File: config.mk
export PLATFORM = ihp-sg13g2
export DESIGN_NAME = lsu_bus_ctrl_flat
export DESIGN_NICKNAME = d
export VERILOG_FILES = /design/src/rtl/lsu_bus_ctrl_pkg.sv /design/src/rtl/lsu_bus_ctrl_if.sv /design/src/rtl/lsu_bus_ctrl_align.sv /design/src/rtl/lsu_bus_ctrl.sv /design/src/flat_wrapper.sv
export SDC_FILE = /design/constraint.sdc
export NUM_CORES = 1
export LEC_CHECK = 0
export BUFFER_PORTS_ARGS = -buffer_cell sg13g2_buf_2
export CAP_MARGIN = 15
export CORE_MARGIN = 18
export CORE_UTILIZATION = 52
export CTS_CLUSTER_DIAMETER = 200
export DETAILED_ROUTE_END_ITERATION = 16
export GPL_TIMING_DRIVEN = 0
export PLACE_DENSITY = 0.8
export SLEW_MARGIN = 20
export SYNTH_ARGS = -nofsm -noshare
export SYNTH_HDL_FRONTEND = slang
export SYNTH_SLANG_ARGS = --single-unit
File: constraint.sdc
create_clock -name clk -period 4.5 [get_ports clk]
set_clock_uncertainty 0.1 [all_clocks]
set_input_delay 0.45 -clock clk [delete_from_list [all_inputs] [get_ports clk]]
set_output_delay 0.45 -clock clk [all_outputs]
set_load 0.005 [all_outputs]
File: src/rtl/lsu_bus_ctrl_pkg.sv
// Shared encodings for the load/store bus sequencer: FSM states, request
// size/type codes and the size decode helper.
// Latency: n/a (constants and a pure function). Backpressure: n/a.
package lsu_pkg;

   // FSM state encodings
   localparam logic [1:0] S_IDLE = 2'd0;
   localparam logic [1:0] S_ACC1 = 2'd1;
   localparam logic [1:0] S_ACC2 = 2'd2;
   localparam logic [1:0] S_DONE = 2'd3;

   // store_size encodings (11 is illegal)
   localparam logic [1:0] ST_WORD = 2'b00;
   localparam logic [1:0] ST_HALF = 2'b01;
   localparam logic [1:0] ST_BYTE = 2'b10;

   // load_type encodings (101..111 are illegal)
   localparam logic [2:0] LD_LB  = 3'b000;
   localparam logic [2:0] LD_LH  = 3'b001;
   localparam logic [2:0] LD_LW  = 3'b010;
   localparam logic [2:0] LD_LBU = 3'b011;
   localparam logic [2:0] LD_LHU = 3'b100;

   // Unshifted byte masks, (1 << n) - 1 for n = 1, 2, 4 bytes
   localparam logic [3:0] MASK_BYTE = 4'b0001;
   localparam logic [3:0] MASK_HALF = 4'b0011;
   localparam logic [3:0] MASK_WORD = 4'b1111;

   typedef struct packed {
      logic       illegal;
      logic [3:0] mask;
      logic       sign;
   } size_dec_t;

   // Access size comes from store_size for stores and load_type for loads.
   function automatic size_dec_t size_decode(input logic       is_store,
                                             input logic [1:0] st_size,
                                             input logic [2:0] ld_type);
      size_dec_t d;
      d.illegal = 1'b0;
      d.mask    = MASK_WORD;
      d.sign    = 1'b0;
      if (is_store) begin
         case (st_size)
            ST_WORD: d.mask = MASK_WORD;
            ST_HALF: d.mask = MASK_HALF;
            ST_BYTE: d.mask = MASK_BYTE;
            default: d.illegal = 1'b1;
         endcase
      end else begin
         case (ld_type)
            LD_LB:   begin d.mask = MASK_BYTE; d.sign = 1'b1; end
            LD_LH:   begin d.mask = MASK_HALF; d.sign = 1'b1; end
            LD_LW:   d.mask = MASK_WORD;
            LD_LBU:  d.mask = MASK_BYTE;
            LD_LHU:  d.mask = MASK_HALF;
            default: d.illegal = 1'b1;
         endcase
      end
      return d;
   endfunction

endpackage

File: src/rtl/lsu_bus_ctrl_if.sv
// Word-wide req/ack data bus between the load/store sequencer and memory.
// Latency: n/a (wires only). Backpressure: master holds req/addr/be/wdata stable until ack.
// Ports: bus_req/bus_we/bus_addr/bus_be/bus_wdata from master, bus_ack/bus_rdata from slave.
interface lsu_bus_ctrl_if;
   logic        bus_req;
   logic        bus_we;
   logic [31:0] bus_addr;
   logic [3:0]  bus_be;
   logic [31:0] bus_wdata;
   logic        bus_ack;
   logic [31:0] bus_rdata;

   modport master (
      output bus_req, bus_we, bus_addr, bus_be, bus_wdata,
      input  bus_ack, bus_rdata
   );

   modport slave (
      input  bus_req, bus_we, bus_addr, bus_be, bus_wdata,
      output bus_ack, bus_rdata
   );
endinterface

File: src/rtl/lsu_bus_ctrl_align.sv
// Byte-lane alignment: byte-enable mask, lane-shifted store data, split detect, load extension.
// Latency: combinational. Backpressure: none.
// Ports: off/size_mask/sign_ext/wdata in; rdata_lo/rdata_hi = first/second bus read words;
//        mask8/wide/split/load_ext out (upper halves of mask8/wide belong to the second access).
module lsu_align
   import lsu_pkg::*;
(
   input  logic [1:0]  off,
   input  logic [3:0]  size_mask,
   input  logic        sign_ext,
   input  logic [31:0] wdata,
   input  logic [31:0] rdata_lo,
   input  logic [31:0] rdata_hi,
   output logic [7:0]  mask8,
   output logic [63:0] wide,
   output logic        split,
   output logic [31:0] load_ext
);

   logic [4:0]  shamt;
   logic [31:0] rd_shift;

   assign shamt = {off, 3'b000};

   always_comb begin
      mask8    = {4'b0000, size_mask} << off;
      wide     = {32'h0, wdata} << shamt;
      split    = |mask8[7:4];
      // Only the low word of the shifted pair can hold the requested bytes.
      rd_shift = 32'({rdata_hi, rdata_lo} >> shamt);
      case (size_mask)
         MASK_BYTE: load_ext = {{24{sign_ext & rd_shift[7]}},  rd_shift[7:0]};
         MASK_HALF: load_ext = {{16{sign_ext & rd_shift[15]}}, rd_shift[15:0]};
         default:   load_ext = rd_shift;
      endcase
   end

endmodule

File: src/rtl/lsu_bus_ctrl.sv
// Load/store sequencer: one core access -> one or two word bus accesses, with timeout.
// Latency: accept T, bus_req T+1, mem_done T+2 (T+3 if split, T+1 on encoding error).
// Backpressure: mem_stall holds the core; bus fields stay stable until bus_ack or timeout.
// Ports: clk, reset (async, active high); mem_* core side; bus = lsu_bus_ctrl_if.master.
module lsu_bus_ctrl
   import lsu_pkg::*;
#(
   parameter bit ALLOW_MISALIGNED = 1'b1,
   parameter int TIMEOUT_CYCLES   = 255
)(
   input  logic                  clk,
   input  logic                  reset,
   input  logic                  mem_valid,
   input  logic                  mem_we,
   input  logic [31:0]           mem_addr,
   input  logic [31:0]           mem_wdata,
   input  logic [1:0]            store_size,
   input  logic [2:0]            load_type,
   output logic                  mem_stall,
   output logic                  mem_done,
   output logic                  mem_err,
   output logic [31:0]           mem_rdata,
   lsu_bus_ctrl_if.master        bus
);

   // The abort fires on the last allowed cycle without ack, so bus_req is
   // high for exactly TIMEOUT_CYCLES cycles.
   localparam logic [7:0] TMO_LAST = 8'(TIMEOUT_CYCLES - 1);

   logic [1:0]  state;
   logic [1:0]  off_q;
   logic [3:0]  mask_q;
   logic        sign_q;
   logic        load_q;
   logic        split_q;
   logic [31:0] addr2_q;
   logic [3:0]  be2_q;
   logic [31:0] wdata2_q;
   logic [31:0] rdata1_q;
   logic [7:0]  tmo_cnt;

   logic        req_q;
   logic        we_q;
   logic [31:0] addr_q;
   logic [3:0]  be_q;
   logic [31:0] wdata_q;
   logic        done_q;
   logic        err_q;
   logic [31:0] rdata_q;

   size_dec_t   dec;
   logic        in_idle;
   logic [1:0]  a_off;
   logic [3:0]  a_mask;
   logic        a_sign;
   logic [31:0] a_rd_lo;
   logic [31:0] a_rd_hi;
   logic [7:0]  mask8;
   logic [63:0] wide;
   logic        split;
   logic [31:0] load_ext;
   logic        tmo_hit;
   logic [31:0] word_addr;

   assign dec       = size_decode(mem_we, store_size, load_type);
   assign in_idle   = (state == S_IDLE);
   assign tmo_hit   = (tmo_cnt == TMO_LAST);
   assign word_addr = {mem_addr[31:2], 2'b00};

   // One aligner serves both phases: live inputs while accepting in IDLE,
   // latched request fields while assembling load data afterwards.
   always_comb begin
      a_off   = in_idle ? mem_addr[1:0] : off_q;
      a_mask  = in_idle ? dec.mask      : mask_q;
      a_sign  = in_idle ? dec.sign      : sign_q;
      // The final ack in ACC1 means the access was not split: upper word is 0.
      a_rd_lo = (state == S_ACC2) ? rdata1_q      : bus.bus_rdata;
      a_rd_hi = (state == S_ACC2) ? bus.bus_rdata : 32'h0;
   end

   lsu_align u_align (
      .off       (a_off),
      .size_mask (a_mask),
      .sign_ext  (a_sign),
      .wdata     (mem_wdata),
      .rdata_lo  (a_rd_lo),
      .rdata_hi  (a_rd_hi),
      .mask8     (mask8),
      .wide      (wide),
      .split     (split),
      .load_ext  (load_ext)
   );

   always_ff @(posedge clk or posedge reset) begin
      if (reset) begin
         state    <= S_IDLE;
         off_q    <= 2'b00;
         mask_q   <= 4'h0;
         sign_q   <= 1'b0;
         load_q   <= 1'b0;
         split_q  <= 1'b0;
         addr2_q  <= 32'h0;
         be2_q    <= 4'h0;
         wdata2_q <= 32'h0;
         rdata1_q <= 32'h0;
         tmo_cnt  <= 8'h0;
         req_q    <= 1'b0;
         we_q     <= 1'b0;
         addr_q   <= 32'h0;
         be_q     <= 4'h0;
         wdata_q  <= 32'h0;
         done_q   <= 1'b0;
         err_q    <= 1'b0;
         rdata_q  <= 32'h0;
      end else begin
         done_q <= 1'b0;
         err_q  <= 1'b0;
         case (state)
            S_IDLE: begin
               if (mem_valid) begin
                  off_q    <= mem_addr[1:0];
                  mask_q   <= dec.mask;
                  sign_q   <= dec.sign;
                  load_q   <= ~mem_we;
                  split_q  <= split;
                  addr2_q  <= word_addr + 32'd4;
                  be2_q    <= mask8[7:4];
                  wdata2_q <= wide[63:32];
                  tmo_cnt  <= 8'h0;
                  if (dec.illegal || (split && !ALLOW_MISALIGNED)) begin
                     state  <= S_DONE;
                     done_q <= 1'b1;
                     err_q  <= 1'b1;
                     if (!mem_we) rdata_q <= 32'h0;
                  end else begin
                     state   <= S_ACC1;
                     req_q   <= 1'b1;
                     we_q    <= mem_we;
                     addr_q  <= word_addr;
                     be_q    <= mask8[3:0];
                     wdata_q <= wide[31:0];
                  end
               end
            end

            S_ACC1, S_ACC2: begin
               if (bus.bus_ack) begin
                  tmo_cnt <= 8'h0;
                  if ((state == S_ACC1) && split_q) begin
                     // bus_req stays high straight into the second access
                     state    <= S_ACC2;
                     rdata1_q <= bus.bus_rdata;
                     addr_q   <= addr2_q;
                     be_q     <= be2_q;
                     wdata_q  <= wdata2_q;
                  end else begin
                     state  <= S_DONE;
                     req_q  <= 1'b0;
                     done_q <= 1'b1;
                     if (load_q) rdata_q <= load_ext;
                  end
               end else if (tmo_hit) begin
                  state  <= S_DONE;
                  req_q  <= 1'b0;
                  done_q <= 1'b1;
                  err_q  <= 1'b1;
                  if (load_q) rdata_q <= 32'h0;
               end else begin
                  tmo_cnt <= tmo_cnt + 8'd1;
               end
            end

            default: begin
               state <= S_IDLE;
            end
         endcase
      end
   end

   assign bus.bus_req   = req_q;
   assign bus.bus_we    = we_q;
   assign bus.bus_addr  = addr_q;
   assign bus.bus_be    = be_q;
   assign bus.bus_wdata = wdata_q;

   assign mem_done  = done_q;
   assign mem_err   = err_q;
   assign mem_rdata = rdata_q;
   assign mem_stall = mem_valid & ~done_q;

endmodule

File: src/flat_wrapper.sv
// flat-port wrapper written by rule: the top's interface ports become plain ports
module lsu_bus_ctrl_flat import lsu_pkg::*;
#(
   parameter bit ALLOW_MISALIGNED = 1'b1,
   parameter int TIMEOUT_CYCLES   = 255
)
  (clk, reset, mem_valid, mem_we, mem_addr, mem_wdata, store_size, load_type, mem_stall, mem_done, mem_err, mem_rdata, bus_bus_req, bus_bus_we, bus_bus_addr, bus_bus_be, bus_bus_wdata, bus_bus_ack, bus_bus_rdata);
  lsu_bus_ctrl_if bus_i ();
  input  logic clk;
  input  logic reset;
  input  logic mem_valid;
  input  logic mem_we;
  input  logic [31:0] mem_addr;
  input  logic [31:0] mem_wdata;
  input  logic [1:0] store_size;
  input  logic [2:0] load_type;
  output logic mem_stall;
  output logic mem_done;
  output logic mem_err;
  output logic [31:0] mem_rdata;
  output wire logic [$bits(bus_i.bus_req)-1:0] bus_bus_req;
  output wire logic [$bits(bus_i.bus_we)-1:0] bus_bus_we;
  output wire logic [$bits(bus_i.bus_addr)-1:0] bus_bus_addr;
  output wire logic [$bits(bus_i.bus_be)-1:0] bus_bus_be;
  output wire logic [$bits(bus_i.bus_wdata)-1:0] bus_bus_wdata;
  input wire logic [$bits(bus_i.bus_ack)-1:0] bus_bus_ack;
  input wire logic [$bits(bus_i.bus_rdata)-1:0] bus_bus_rdata;
  assign bus_bus_req = bus_i.bus_req;
  assign bus_bus_we = bus_i.bus_we;
  assign bus_bus_addr = bus_i.bus_addr;
  assign bus_bus_be = bus_i.bus_be;
  assign bus_bus_wdata = bus_i.bus_wdata;
  assign bus_i.bus_ack = bus_bus_ack;
  assign bus_i.bus_rdata = bus_bus_rdata;
  lsu_bus_ctrl #(.ALLOW_MISALIGNED(ALLOW_MISALIGNED), .TIMEOUT_CYCLES(TIMEOUT_CYCLES)) u_core (.clk(clk), .reset(reset), .mem_valid(mem_valid), .mem_we(mem_we), .mem_addr(mem_addr), .mem_wdata(mem_wdata), .store_size(store_size), .load_type(load_type), .mem_stall(mem_stall), .mem_done(mem_done), .mem_err(mem_err), .mem_rdata(mem_rdata), .bus(bus_i));
endmodule
=== Word-level counts from Yosys, hierarchy flattened ===
Index checks and enable logic that the tools add are counted.
W data, S select, Z words.

* Add/sub/neg operators: 2
* $mul: 0
* Divide/modulo/power cells: 0
* $lt $le $gt $ge: 0
* Equality and inequality tests: 21
* Shift-type cells: 3
* Muxes and demuxes: 61
* Bitwise operators: 6
* Reduce and logical (&&, ||, !) cells: 20

{| class="wikitable"
|+ Operators by type and width
! operator !! number
|-
| $mux W32 || 18
|-
| $pmux W32 S2 || 4
|-
| $shl A32 B5 Y64 || 1
|-
| $shr A64 B5 Y32 || 1
|-
| $add A32 B3 Y32 const B || 1
|-
| $mux W8 || 3
|-
| $pmux W4 S2 || 3
|-
| $mux W4 || 5
|-
| $mux W1 || 17
|-
| $pmux W8 S2 || 1
|-
| $mux W2 || 5
|-
| $reduce_and A5 Y1 || 2
|-
| $reduce_and A3 Y1 || 3
|-
| $add A8 B1 Y8 const B || 1
|-
| $eq A8 B8 Y1 const B || 1
|-
| $ne A2 B2 Y1 const B || 4
|-
| $reduce_or A2 Y1 || 4
|-
| $shl A4 B2 Y8 || 1
|-
| $reduce_and A7 Y1 || 1
|-
| $eq A3 B2 Y1 const B || 2
|-
| $ne A2 B1 Y1 const B || 3
|-
| $ne A3 B3 Y1 const B || 2
|-
| $pmux W1 S2 || 3
|-
| $mux W5 || 1
|-
| other kinds (18) || 26
|}

* Flip-flop bits (word level): 223
* Latch bits: 0
* Memory bits (writable): 0
* Memory bits (read-only): 0
* Input bits: 106
* Output and inout port bits: 105
* Logic and storage cells: 132
* Memories kept: 0

=== Longest topological paths before layout ===
Gate-level depths: netlist of run 1.

* Word-level depth: 11
* Gate-level depth with buffers: 12

=== Modules after synthesis ===
A second synthesis of run 1 with hierarchy kept.

* Cells, all modules: 1151
* Area total of the unflattened synthesis: 22873.9 sq um

{| class="wikitable"
|+ Modules (own cells, without submodules)
! module !! times used !! cells an instance !! area each (sq um) !! seq. area each (sq um)
|-
| lsu_bus_ctrl || 1 || 890 || 19241.6 || 10679.6
|-
| lsu_align || 1 || 261 || 3632.3 || 0.0
|}

=== Worst setup path after synthesis of run 1 ===
Ideal clock, no wire load.

* Kind: input to register
* Start point: in mem_addr[2]
* End point: reg u_core.addr2_q[26]
* Arrival: 1591 ps
* Data required time: 4272 ps
* Slack: 2681 ps
* Stages: 10
* Path buffers: 4
* Path through: buf_4 > and4_1 > buf_2 > and4_1 > buf_2 > and4_1 > buf_2 > nand4_1 > xor2_1 > o21ai_1

* Longest elaborated chain between the ends: 1

{| class="wikitable"
|+ RTL lines
! item !! line !! text
|-
| start: declaration || flat_wrapper.sv:13 || <nowiki>input logic [31:0] mem_addr;</nowiki>
|-
| $add A32 B3 Y32 || lsu_bus_ctrl.sv:126 || <nowiki>addr2_q <= word_addr + 32'd4;</nowiki>
|-
| end signal: assignment || lsu_bus_ctrl.sv:126 ||
|-
| end: declaration || lsu_bus_ctrl.sv:36 || <nowiki>logic [31:0] addr2_q;</nowiki>
|}

Every way passes these cells.
A chain may end at the register's enable or synchronous reset.

=== Worst setup path in the final report of run 1 ===
* Start point: reg u_core.state[0]
* End point: reg u_core.wdata_q[7], in the netlist u_core.bus.bus_wdata[7]

* Longest elaborated chain between the ends: 6
* Elaborated cells between the ends (all ways): 16
* Those cells by class: eq/ne: 6; shift: 1; mux: 4; reduce/logical: 5

{| class="wikitable"
|+ RTL lines
! item !! line !! text
|-
| start: declaration || lsu_bus_ctrl.sv:30 || <nowiki>logic [1:0] state;</nowiki>
|-
| start signal: assignment || lsu_bus_ctrl.sv:96 || <nowiki>state <= S_IDLE;</nowiki>
|-
| start signal: assignment || lsu_bus_ctrl.sv:131 || <nowiki>state <= S_DONE;</nowiki>
|-
| start signal: assignment || lsu_bus_ctrl.sv:136 || <nowiki>state <= S_ACC1;</nowiki>
|-
| $logic_not A2 Y1 || lsu_bus_ctrl.sv:66, lsu_bus_ctrl.sv:118 ||
|-
| $mux W2 || lsu_bus_ctrl.sv:73 || <nowiki>a_off = in_idle ? mem_addr[1:0] : off_q;</nowiki>
|-
| $shl A32 B5 Y64 || lsu_bus_ctrl_align.sv:27 || <nowiki>wide = {32'h0, wdata} << shamt;</nowiki>
|-
| $mux W32 || lsu_bus_ctrl.sv:130 || <nowiki>if (dec.illegal || (split && !ALLOW_MISALIGNED)) begin</nowiki>
|-
| $mux W32 || lsu_bus_ctrl.sv:120 || <nowiki>if (mem_valid) begin</nowiki>
|-
| $pmux W32 S2 || lsu_bus_ctrl.sv:118 || <nowiki>case (state)</nowiki>
|-
| end signal: assignment || lsu_bus_ctrl.sv:141 || <nowiki>wdata_q <= wide[31:0];</nowiki>
|-
| end signal: assignment || lsu_bus_ctrl.sv:155 || <nowiki>wdata_q <= wdata2_q;</nowiki>
|-
| end: declaration || lsu_bus_ctrl.sv:46 || <nowiki>logic [31:0] wdata_q;</nowiki>
|}

Parallel ways exist; a longest one is shown, timed or not. The select of a mux whose other input is x is not followed.

==> results of run 1 <==
-- per-layer routing --
layer / wire length (µm) / global-route usage
Metal3: 24600 / 0.200
Metal5: 80 / 0.000438
Metal2: 26600 / 0.305
Metal4: 3730 / 0.0119
-- cell families (layout without fill, tap and decap cells) --
group	count (synthesis)	after routing	share of synthesized area
buffers and inverters	142	488	0.0565
muxes	186	186	0.176
xor gates and xnor gates	34	34	0.0236
and+or+nand+nor	291	291	0.119
AOI/OAI and AO/OA	273	273	0.135
DFF	209	209	0.489
other	1	2	0.000347
-- how the worst max path moves through the flow --
| stage | startpoint | to |
|---|---|---|
| final | u_core.state[0]$_DFFE_PP0P_ | u_core.bus.bus_wdata[7]$_DFFE_PP0P_ |
| after global routing | u_core.state[0]$_DFFE_PP0P_ | u_core.bus.bus_wdata[1]$_DFFE_PP0P_ |
| after CTS | u_core.state[0]$_DFFE_PP0P_ | u_core.bus.bus_wdata[7]$_DFFE_PP0P_ |
| after detailed placement | u_core.state[0]$_DFFE_PP0P_ | u_core.bus.bus_wdata[7]$_DFFE_PP0P_ |
| after global placement | reset | u_core.bus.bus_wdata[29]$_DFFE_PP0P_ |
| after floorplan | reset | u_core.addr2_q[10]$_DFFE_PP0P_ |
-- registers in the layout, indices dropped and copies added, names as in the netlist, 2 cells and up --
name	count
u_core.mem_rdata	32
u_core.be2_q	3
u_core.state	2
u_core.wdata2_q	24
u_core.bus.bus_addr	30
u_core.addr2_q	30
u_core.rdata1_q	32
u_core.mask_q	3
u_core.tmo_cnt	8
u_core.bus.bus_wdata	32
u_core.off_q	2
u_core.bus.bus_be	4
-- worst max-delay path, cell delays in order, from the launching register on --
cell and delay (ns):
dfrbpq_1 0.18, buf_8 0.08, nor2_2 0.07, buf_8 0.08, buf_1 0.19, mux2_1 0.15
buf_1 0.18, buf_4 0.17, buf_1 0.29, buf_2 0.20, buf_1 0.27, nor2_2 0.13
buf_1 0.19, a22oi_1 0.21, o21ai_1 0.08
-- final cells by class --
type | instances | area, µm²
multi-input combinational | 784 | 9490
tie | 2 | 14.5
fill | 1895 | 14400
sequential | 209 | 10200
clock buffer | 34 | 1430
inverter | 37 | 201
buffer | 105 | 982
timing repair buffer | 311 | 2620
clock inverter | 1 | 5.44
-- power groups by stage --
| stage | clock (W) | combinational (W) | sequential [W] |
|---|---|---|---|
| floorplan | 0 | 0.00221 | 0.00390 |
| finish | 0.00157 | 0.00350 | 0.00392 |
| global placement | 0 | 0.00316 | 0.00396 |
| global route | 0.00163 | 0.00375 | 0.00397 |
| detailed placement | 0 | 0.00342 | 0.00393 |
| CTS | 0.00156 | 0.00345 | 0.00391 |
-- synthesized netlist by cell type, types with 28 or more instances --
| cell type | n | share of area |
|---|---|---|
| nand2_1 | 103 | 0.036 |
| mux2_1 | 171 | 0.15 |
| o21ai_1 | 116 | 0.050 |
| buf_1 | 64 | 0.022 |
| nand3_1 | 28 | 0.012 |
| buf_2 | 30 | 0.013 |
| nor2_1 | 36 | 0.012 |
| nand2b_1 | 36 | 0.016 |
| a22oi_1 | 67 | 0.035 |
| a21oi_1 | 38 | 0.016 |
| dfrbpq_1 | 209 | 0.49 |
| inv_1 | 37 | 0.0096 |
-- through the flow --
| stage | hold WS (ns) | instance area, µm² | total power [W] | cells |
|---|---|---|---|---|
| floorplan | 0.162 | 20900 | 0.00611 | 1137 |
| global placement | 0.171 | 22800 | 0.00711 | 1339 |
| detailed placement | 0.175 | 23600 | 0.00735 | 1448 |
| CTS | 0.183 | 25000 | 0.00893 | 1483 |
| global route | 0.198 | 25000 | 0.00936 | 1483 |
| finish | 0.180 | 25000 | 0.00899 | 1483 |
==> results.md, run 1 <==
- Maximum vdd drop: 5.72 mV
- CTS sink cnt: 209
- Seq/Total Area, Yosys: 0.489
- Fmax: 0.371 GHz
- Min-delay worst type: reg2reg
- Largest net degree at the start of global routing: 9
- Layout cell share with drive strength beyond 1: 0.192
- Crit end category: flip-flop
- Core area: roughly 39,000 µm²
- Post-Syn Area: about 21,000 µm²
- Total grt overflow: 0
- Outcome: finished clean
- Critical Path RT: approximately 4.6 ns
- Via Count: roughly 10,000
- CTS Hold Bufs: 0
- Reg2reg start: u_core.state[0]$_DFFE_PP0P_
- Worst skew pair latency: 0.31 ns
- Detail Route Antenna Nets: 0
- Root buffer cell: buf_8
- TritonCTS clock tree: done
- DR pass1 iterations: 5
- Crit Path Max Fanout: 8
- DRT Wirelength: 55,000 µm
- Mapped Cells: 1,136
- H-tree level count: 2
- Most frequent cells in the layout: 232 x buf_2, 209 x dfrbpq_1, 173 x buf_1
- Clock power share: 0.174
- Row count: 52
- Worst Slack Setup Final: 1.80 ns
- Initial core utilization: 0.532
- Die width: about 240 µm
- Routed WL per cell: 37.1 µm
- Part of the power in registers: 0.436
- Number of I/O pins: 211
- Die height: around 240 µm
- FF+latch count, synth: around 210
- # port buffers: 202
- Post-cts resize count: 0
- Final period util: 0.600
- Leading cell type in the layout, fill and taps excluded: buf_2
- Clock transition at path regs: 0.03 ns
- Pint: 0.00630 W
- TritonCTS Buffers: 32
- Sum Neg Setup Slack: 0 ns
- Worst path arrival time: 2.78 ns
- Register-to-register path setup slack: between 1.5 and 2 ns
- Number of global-route vias before repair: roughly 11,000
- Power Dens Cells: 360 nW/µm²
- Postcts setup bufs: 0
- Netlist cell types: 36
- Max Slew Vio Count: 0
- Worst Min Path Start: u_core.addr2_q[26]$_DFFE_PP0P_
- Worst rel slew slack: 0.826
- Switching power: 0.00269 W
- Register-to-Register Path Depth: 14
- Worst Max-Slew Pin Slew: between 0.4 and 0.5 ns
- RSZ-0062 raised after global routing: false
- Final Hold Violating Endpoints: 0
- Max-Cap Viols: 0
- Avg Cell Area, Syn: about 18 µm²
- Hold Path Sink: u_core.addr2_q[26]$_DFFE_PP0P_
- Dpl hpwl: 42,800 µm
- Final #Nets: ~1,600
- Die area: 56,000 µm²
- Max-fanout violation count: 0
- Clock buffer depth: 3
- Gr usage total: 0.126
- Avg Vias per Cell: a little over 7
- Sw frac: 0.300
- Antenna violations before repair: 0
- Crit path launch type: flip-flop
- Setup-failing EPs final: 0
- Layout Utilization: 0.635
- Iter 0 DRT Violations: 655
- Main flop type after synthesis: dfrbpq_1
- Area grow syn2layout: 19.5%
- # DRC: 0
- Min Tclk post-route: 2.70 ns
- Antenna diode count: 0
- Pre-CTS WS: 1.89 ns
- YS warnings: 1
- Comb pwr share: 0.390
- P_leak: 1080 nW
- Reg-to-reg endpoint: u_core.bus.bus_wdata[7]$_DFFE_PP0P_
- Routability-driven placement congestion ratio: 0.532
- Tapcells: 0
- WHS Path Cells: 2
- WS Path Type: reg2reg
- First-pass GRT wire length: 80,900 µm
No activity file was read; power rests on OpenSTA's default activity.
==> inputs of run 2 (changes only) <==
==> constraint.sdc (replaced) <==
create_clock -name clk -period 2.4 [get_ports clk]
set_clock_uncertainty 0.1 [all_clocks]
set_input_delay 0.24 -clock clk [delete_from_list [all_inputs] [get_ports clk]]
set_output_delay 0.24 -clock clk [all_outputs]
set_load 0.005 [all_outputs]
==> results.md, run 2 (synthesis results as in run 1) <==
- CP Cell Sequence: buf_8 -> nor2_2 -> buf_8 -> buf_2 -> mux2_1 -> buf_1 -> buf_4 -> buf_2 -> buf_2 -> buf_2 -> nor2_2 -> buf_2 -> a22oi_1 -> o21ai_1
- Detail Route Antenna Nets: 0 (unchanged)
- WHS Path Cells: 3 (+1)
- Hold Path Sink: u_core.wdata2_q[20]$_DFFE_PP0P_
- Antenna violations before repair: 0 (unchanged)
- Worst Min Path Start: mem_wdata[28]
- Reg2reg start: u_core.state[0]$_DFFE_PP0P_
- RSZ-0062 raised after global routing: false
- Routability-driven placement congestion ratio: 0.531 (-0.21%)
- DP Cell Count: 1,448 (unchanged)
- Initial core utilization: 0.532 (unchanged)
- Crit Path Max Fanout: 8 (unchanged)
- Area after DPL: 23,600 µm² (about the same)
- Reg-to-reg endpoint: u_core.bus.bus_wdata[6]$_DFFE_PP0P_
- H-tree level count: 2 (unchanged)
- CTS sink cnt: 209 (unchanged)
- Sw frac: 0.299 (about the same)
- Final Hold Violating Endpoints: 0 (unchanged)
- Register-to-Register Path Depth: 14 (unchanged)
- TritonCTS clock tree: done
- Wire length on Metal3: 24,400 µm (-0.65%)
- P_leak: 1080 nW (-0.20%)
- Register-to-register path setup slack: 0.13 ns (-1.67 ns)
- Iter 0 DRT Violations: 983 (+50%)
- Largest net degree at the start of global routing: 9 (unchanged)
- Setup-failing EPs final: 0 (unchanged)
- Leading cell type in the layout, fill and taps excluded: buf_2
- Antenna diode count: 0 (unchanged)
- Most frequent cells in the layout: 241 x buf_2, 209 x dfrbpq_1, 171 x mux2_1
- DR pass1 iterations: 5 (unchanged)
- Outcome: finished clean
- Worst skew pair latency: 0.31 ns (about the same)
- Switching power: 0.00506 W (+88%)
- Tapcells: 0 (unchanged)
- Die area: 56,000 µm² (unchanged)
- Clock power share: 0.174 (about the same)
- Max-fanout violation count: 0 (unchanged)
- Gr usage total: 0.126 (about the same)
- Min Tclk post-route: 2.27 ns (-0.432 ns)
- Die width: 237 µm (unchanged)
- Root buffer cell: buf_8
- Most frequent cell on the critical path: buf_2
- Final Cell Area: 25,000 µm² (+0.20%)
- Final Power: 0.0169 W (+88%)
- Crit path launch type: flip-flop
- Highest routed layer: Metal5
- Number of I/O pins: 211 (unchanged)
- Final #Nets: 1,591 (+0.19%)
- WS Path Type: reg2reg
- Crit end category: flip-flop
- CP max stage cell: dfrbpq_1
- Fmax: 0.441 GHz (+19%)
- Row count: 52 (unchanged)
- Pre-CTS WS: -0.206 ns (-2.10 ns)
- Worst Max-Slew Pin Slew: 0.414 ns (-0.0219 ns)
- Dpl hpwl: 43,000 µm (+0.44%)
- First-pass GRT wire length: 80,600 µm (-0.30%)
- Power Dens Cells: 674 nW/µm² (+87%)
- # port buffers: 202 (unchanged)
- Comb pwr share: 0.390 (about the same)
- Number of global-route vias before repair: 10,511 (-0.45%)
- Die height: 237 µm (unchanged)
- Metal2 Wirelength: 26,500 µm (-0.19%)
- Max Slew Vio Count: 0 (unchanged)
- Final period util: 0.944 (+0.345)
- Clock buffer depth: 3 (unchanged)
- Maximum vdd drop: 16.1 mV (+180%)
- Critical Path RT: 2.46 ns (-2.12 ns)
- Part of the power in registers: 0.436 (about the same)
- Worst path arrival time: 2.33 ns (-0.45 ns)
- Clock transition at path regs: 0.03 ns (about the same)
- TritonCTS Buffers: 32 (unchanged)
- Pint: 0.0118 W (+88%)
- Min-delay worst type: in2reg
- DRT Wirelength: 55,000 µm (about the same)
- Max incr delay on CP: 0.18 ns (-0.11 ns)
- Worst rel slew slack: 0.835 (+0.00875)
- Area grow syn2layout: 19.7%
- Cell Count, Final, Fillers Out: 1,486 (+0.20%)
- Max-Cap Viols: 0 (unchanged)
- Core area: 39,300 µm² (unchanged)
- Worst Slack Setup Final: 0.134 ns (-1.67 ns)
- # DRC: 0 (unchanged)
- Avg Vias per Cell: 7.08 (+0.67%)
- Layout cell share with drive strength beyond 1: 0.198 (+0.00634)
- Total grt overflow: 0 (unchanged)
- Fill count: 1,902 (+0.37%)
- DR WL Metal4: 3890 µm (+4.5%)
- Via Count: 10,526 (+0.87%)
- Routed WL per cell: 37.0 µm (-0.15%)
-- run 2: worst max-delay path by stage --
stage	from	end	slack [ns]	depth (start not counted)
after floorplan	reset	u_core.addr2_q[10]$_DFFE_PP0P_	0.06	1
after global placement	reset	u_core.bus.bus_wdata[29]$_DFFE_PP0P_	-0.78	2
after detailed placement	u_core.state[0]$_DFFE_PP0P_	u_core.bus.bus_wdata[6]$_DFFE_PP0P_	-0.21	14
after CTS	u_core.state[0]$_DFFE_PP0P_	u_core.bus.bus_wdata[6]$_DFFE_PP0P_	0.005	14
after global routing	u_core.state[1]$_DFFE_PP0P_	u_core.mem_rdata[23]$_DFFE_PP0P_	0.01	15
final	u_core.state[0]$_DFFE_PP0P_	u_core.bus.bus_wdata[6]$_DFFE_PP0P_	0.13	14
-- run 2: power groups by stage --
stage	sequential, W	combinational [W]	clock [W]
CTS	0.00735	0.00647	0.00294
global placement	0.00737	0.00592	0
finish	0.00736	0.00658	0.00294
floorplan	0.00727	0.00415	0
global route	0.00745	0.00704	0.00307
detailed placement	0.00737	0.00642	0
-- run 2: area by class of cell --
cell class | instances | area (µm²) | area share
clock inverter | 1 | 5.44 | 0.000217
buffer | 105 | 982 | 0.0392
sequential | 209 | 10200 | 0.409
clock buffer | 34 | 1430 | 0.0572
inverter | 37 | 203 | 0.00811
multi-input combinational | 784 | 9490 | 0.379
timing repair buffer | 314 | 2670 | 0.107
tie | 2 | 14.5 | 0.000580
-- run 2: metrics by stage --
step | utilization | setup TNS (ns) | hold slack, ns
finish | 0.637 | 0 | 0.0437
floorplan | - | 0 | 0.162
CTS | 0.636 | 0 | 0.0157
global placement | 0.579 | -150.36 | 0.171
global route | 0.637 | 0 | 0.0126
detailed placement | 0.599 | -1.35 | 0.176
-- run 2: what timing repair did --
item | CTS | global route
setup buffers | 2 | 0
pin swaps | 2 | 0
gates cloned | 0 | 0
resized for setup | 3 | 6
setup endpoints to repair | 16 | 26
hold endpoints to repair | 1 | 0
hold buffers | 1 | 0
-- run 2: critical path: cells and delay by family (launching register included) --
family	cells	cell delay [ns]
buffers and inverters	9	1.20
AO/OA/AOI/OAI	2	0.26
flip-flops	1	0.18
AND/OR/NAND/NOR	2	0.18
multiplexers	1	0.18
-- run 2: per-layer routing --
layer,global-route usage,up-vias
Metal1,-,4936
Metal2,0.309,5024
Metal4,0.00888,12
Metal5,0.000188,-
Metal3,0.199,554
==> inputs of run 3 (changes only) <==
--- a/config.mk
+++ b/config.mk
@@ -5,14 +5,13 @@
 export SDC_FILE = /design/constraint.sdc
 export NUM_CORES = 1
 export LEC_CHECK = 0
-export BUFFER_PORTS_ARGS = -buffer_cell sg13g2_buf_2
 export CAP_MARGIN = 15
 export CORE_MARGIN = 18
-export CORE_UTILIZATION = 52
+export CORE_UTILIZATION = 57
 export CTS_CLUSTER_DIAMETER = 200
 export DETAILED_ROUTE_END_ITERATION = 16
-export GPL_TIMING_DRIVEN = 0
-export PLACE_DENSITY = 0.8
+export DONT_BUFFER_PORTS = 1
+export PLACE_DENSITY = 0.79
 export SLEW_MARGIN = 20
 export SYNTH_ARGS = -nofsm -noshare
 export SYNTH_HDL_FRONTEND = slang
==> results.md, run 3 (synthesis results as in run 1) <==
- TritonCTS Buffers: 32 (unchanged)
- Iter 0 DRT Violations: 578 (-41%)
- Switching power: 0.00452 W (-11%)
- Power Dens Cells: 668 nW/µm² (-0.96%)
- Part of the power in registers: 0.479 (+0.043)
- Critical Path RT: 2.48 ns (+0.02 ns)
- Detail Route Antenna Nets: 0 (unchanged)
- Worst Max-Slew Pin Slew: 0.445 ns (+0.0313 ns)
- Reg-to-reg endpoint: u_core.bus.bus_addr[10]$_DFFE_PP0P_
- Sw frac: 0.286 (-0.0133)
- Sum Neg Setup Slack: 0 ns (unchanged)
- First-pass GRT wire length: 72,300 µm (-10%)
- Fmax: 0.466 GHz (+5.5%)
- Max-Cap Viols: 0 (unchanged)
- Crit end category: flip-flop
- Hold Path Sink: u_core.bus.bus_wdata[3]$_DFFE_PP0P_
- Most frequent cells in the layout: 209 x dfrbpq_1, 171 x mux2_1, 137 x buf_1
- Clock buffer depth: 3 (unchanged)
- Root buffer cell: buf_8
- Wire length on Metal3: 21,600 µm (-11%)
- Clock transition at path regs: 0.03 ns (about the same)
- Min Tclk post-route: 2.15 ns (-0.119 ns)
- Number of I/O pins: 211 (unchanged)
- DRT Wirelength: 47,800 µm (-13%)
- Register-to-Register Path Depth: 7 (-7)
- Dpl hpwl: 34,800 µm (-19%)
- Max Slew Vio Count: 0 (unchanged)
- Routability-driven placement congestion ratio: 0.527 (-0.73%)
- Number of global-route vias before repair: 9,437 (-10%)
- Worst skew pair latency: 0.30 ns (about the same)
- WS Path Type: reg2reg
- Largest net degree at the start of global routing: 9 (unchanged)
- Via Count: 9,453 (-10%)
- Avg Vias per Cell: 7.36 (+3.9%)
- Final period util: 0.895 (-0.0494)
- CTS sink cnt: 209 (unchanged)
- Core area: 36,100 µm² (-8.2%)
- Antenna diode count: 0 (unchanged)
- Die height: 228 µm (-3.8%)
- Clock power share: 0.185 (+0.011)
- Metal2 Wirelength: 24,200 µm (-9.0%)
- Area grow syn2layout: 13.1%
- Worst Min Path Start: mem_wdata[3]
- Final #Nets: 1,390 (-13%)
- Register-to-register path setup slack: 0.25 ns (+0.12 ns)
- DR WL Metal4: 2030 µm (-48%)
- Leading cell type in the layout, fill and taps excluded: dfrbpq_1
- Crit path launch type: flip-flop
- Die width: 228 µm (-3.8%)
- Layout cell share with drive strength beyond 1: 0.0381 (-0.160)
- Max-fanout violation count: 0 (unchanged)
- TritonCTS clock tree: done
- Row count: 50 (-3.8%)
- Final Power: 0.0158 W (-6.4%)
- # DRC: 0 (unchanged)
- Initial core utilization: 0.579 (+0.0477)
- Reg2reg start: u_core.state[0]$_DFFE_PP0P_
- Worst path arrival time: 2.23 ns (-0.10 ns)
- # port buffers: 0 (-100%)
- Pint: 0.0113 W (-4.7%)
- Postcts setup bufs: 0 (-2)
- H-tree level count: 2 (unchanged)
- Min Hold Slack: 0.00822 ns (-0.0355 ns)
- Crit Path Max Fanout: 8 (unchanged)
- Maximum vdd drop: 10.0 mV (-38%)
- Worst rel slew slack: 0.823 (-0.0125)
- P_leak: 966 nW (-11%)
- Comb pwr share: 0.336 (-0.054)
- DR pass1 iterations: 4 (-1)
- WHS Path Cells: 2 (-1)
- Outcome: finished clean
- RSZ-0062 raised after global routing: false
- Die area: 51,800 µm² (-7.5%)
- Final Hold Violating Endpoints: 0 (unchanged)
- Tapcells: 0 (unchanged)
- Setup-failing EPs final: 0 (unchanged)
- Total grt overflow: 0 (unchanged)
- Gr usage total: 0.120 (-0.00590)
- Antenna violations before repair: 0 (unchanged)
- Post-cts resize count: 0 (-3)
- Routed WL per cell: 37.2 µm (+0.54%)
- Min-delay worst type: in2reg
run 3: worst max-delay path by stage:
stage,startpoint,to,slack [ns],cells after the start
floorplan,reset,u_core.addr2_q[10]$_DFFE_PP0P_,0.06,1
global placement,u_core.state[0]$_DFFE_PP0P_,u_core.bus.bus_wdata[28]$_DFFE_PP0P_,0.39,8
detailed placement,u_core.state[0]$_DFFE_PP0P_,u_core.bus.bus_wdata[28]$_DFFE_PP0P_,0.29,8
CTS,u_core.state[0]$_DFFE_PP0P_,u_core.bus.bus_wdata[28]$_DFFE_PP0P_,0.25,8
global route,u_core.state[0]$_DFFE_PP0P_,u_core.bus.bus_wdata[26]$_DFFE_PP0P_,0.04,8
finish,u_core.state[0]$_DFFE_PP0P_,u_core.bus.bus_addr[10]$_DFFE_PP0P_,0.25,7
run 3: layout make-up:
class	count	area, µm²
Timing Repair Buffer	218	2270
Multi-Input combinational cell	784	9490
Clock buffer	34	1430
Clock inverter	1	5.44
Tie cell	2	14.5
Inverter	37	203
Sequential cell	209	10200
Fill cell	1602	12500
run 3: metal layers:
| layer | global-route usage | up-vias | share of wire |
|---|---|---|---|
| Metal3 | 0.192 | 349 | 0.45 |
| Metal5 | 0 | - | 0 |
| Metal2 | 0.300 | 4568 | 0.51 |
| Metal4 | 0.00186 | 0 | 0.042 |
| Metal1 | - | 4536 | - |
run 3: per-stage QoR:
| stage | util | cells | setup WS (ns) | cell area (µm²) |
|---|---|---|---|---|
| after floorplan | - | 1137 | 0.0556 | 20900 |
| after global placement | 0.582 | 1176 | 0.393 | 21000 |
| after detailed placement | 0.582 | 1176 | 0.285 | 21000 |
| after CTS | 0.655 | 1284 | 0.245 | 23600 |
| after global routing | 0.655 | 1285 | 0.0353 | 23700 |
| final | 0.655 | 1285 | 0.252 | 23700 |
run 3: repair_timing:
item,4_1_cts,5_1_grt
endpoints found under the hold margin,79,1
endpoints found under the setup margin,0,0
hold buffers,73,1
run 3: worst max-delay path, stage by stage, from the launching register on:
cell,delay [ns]
dfrbpq_1,0.22
buf_1,0.20
nor2b_1,0.21
nand2_1,0.28
a21oi_1,0.38
buf_2,0.22
buf_1,0.21
mux2_1,0.22
run 3: power groups by stage:
stage          sequential (W)  clock, W  combinational (W)
3_5_place_dp          0.00761         0            0.00505
6_report              0.00757   0.00292            0.00530
2_1_floorplan         0.00727         0            0.00415
5_1_grt               0.00770   0.00305            0.00573
3_3_place_gp          0.00757         0            0.00495
4_1_cts               0.00757   0.00291            0.00518
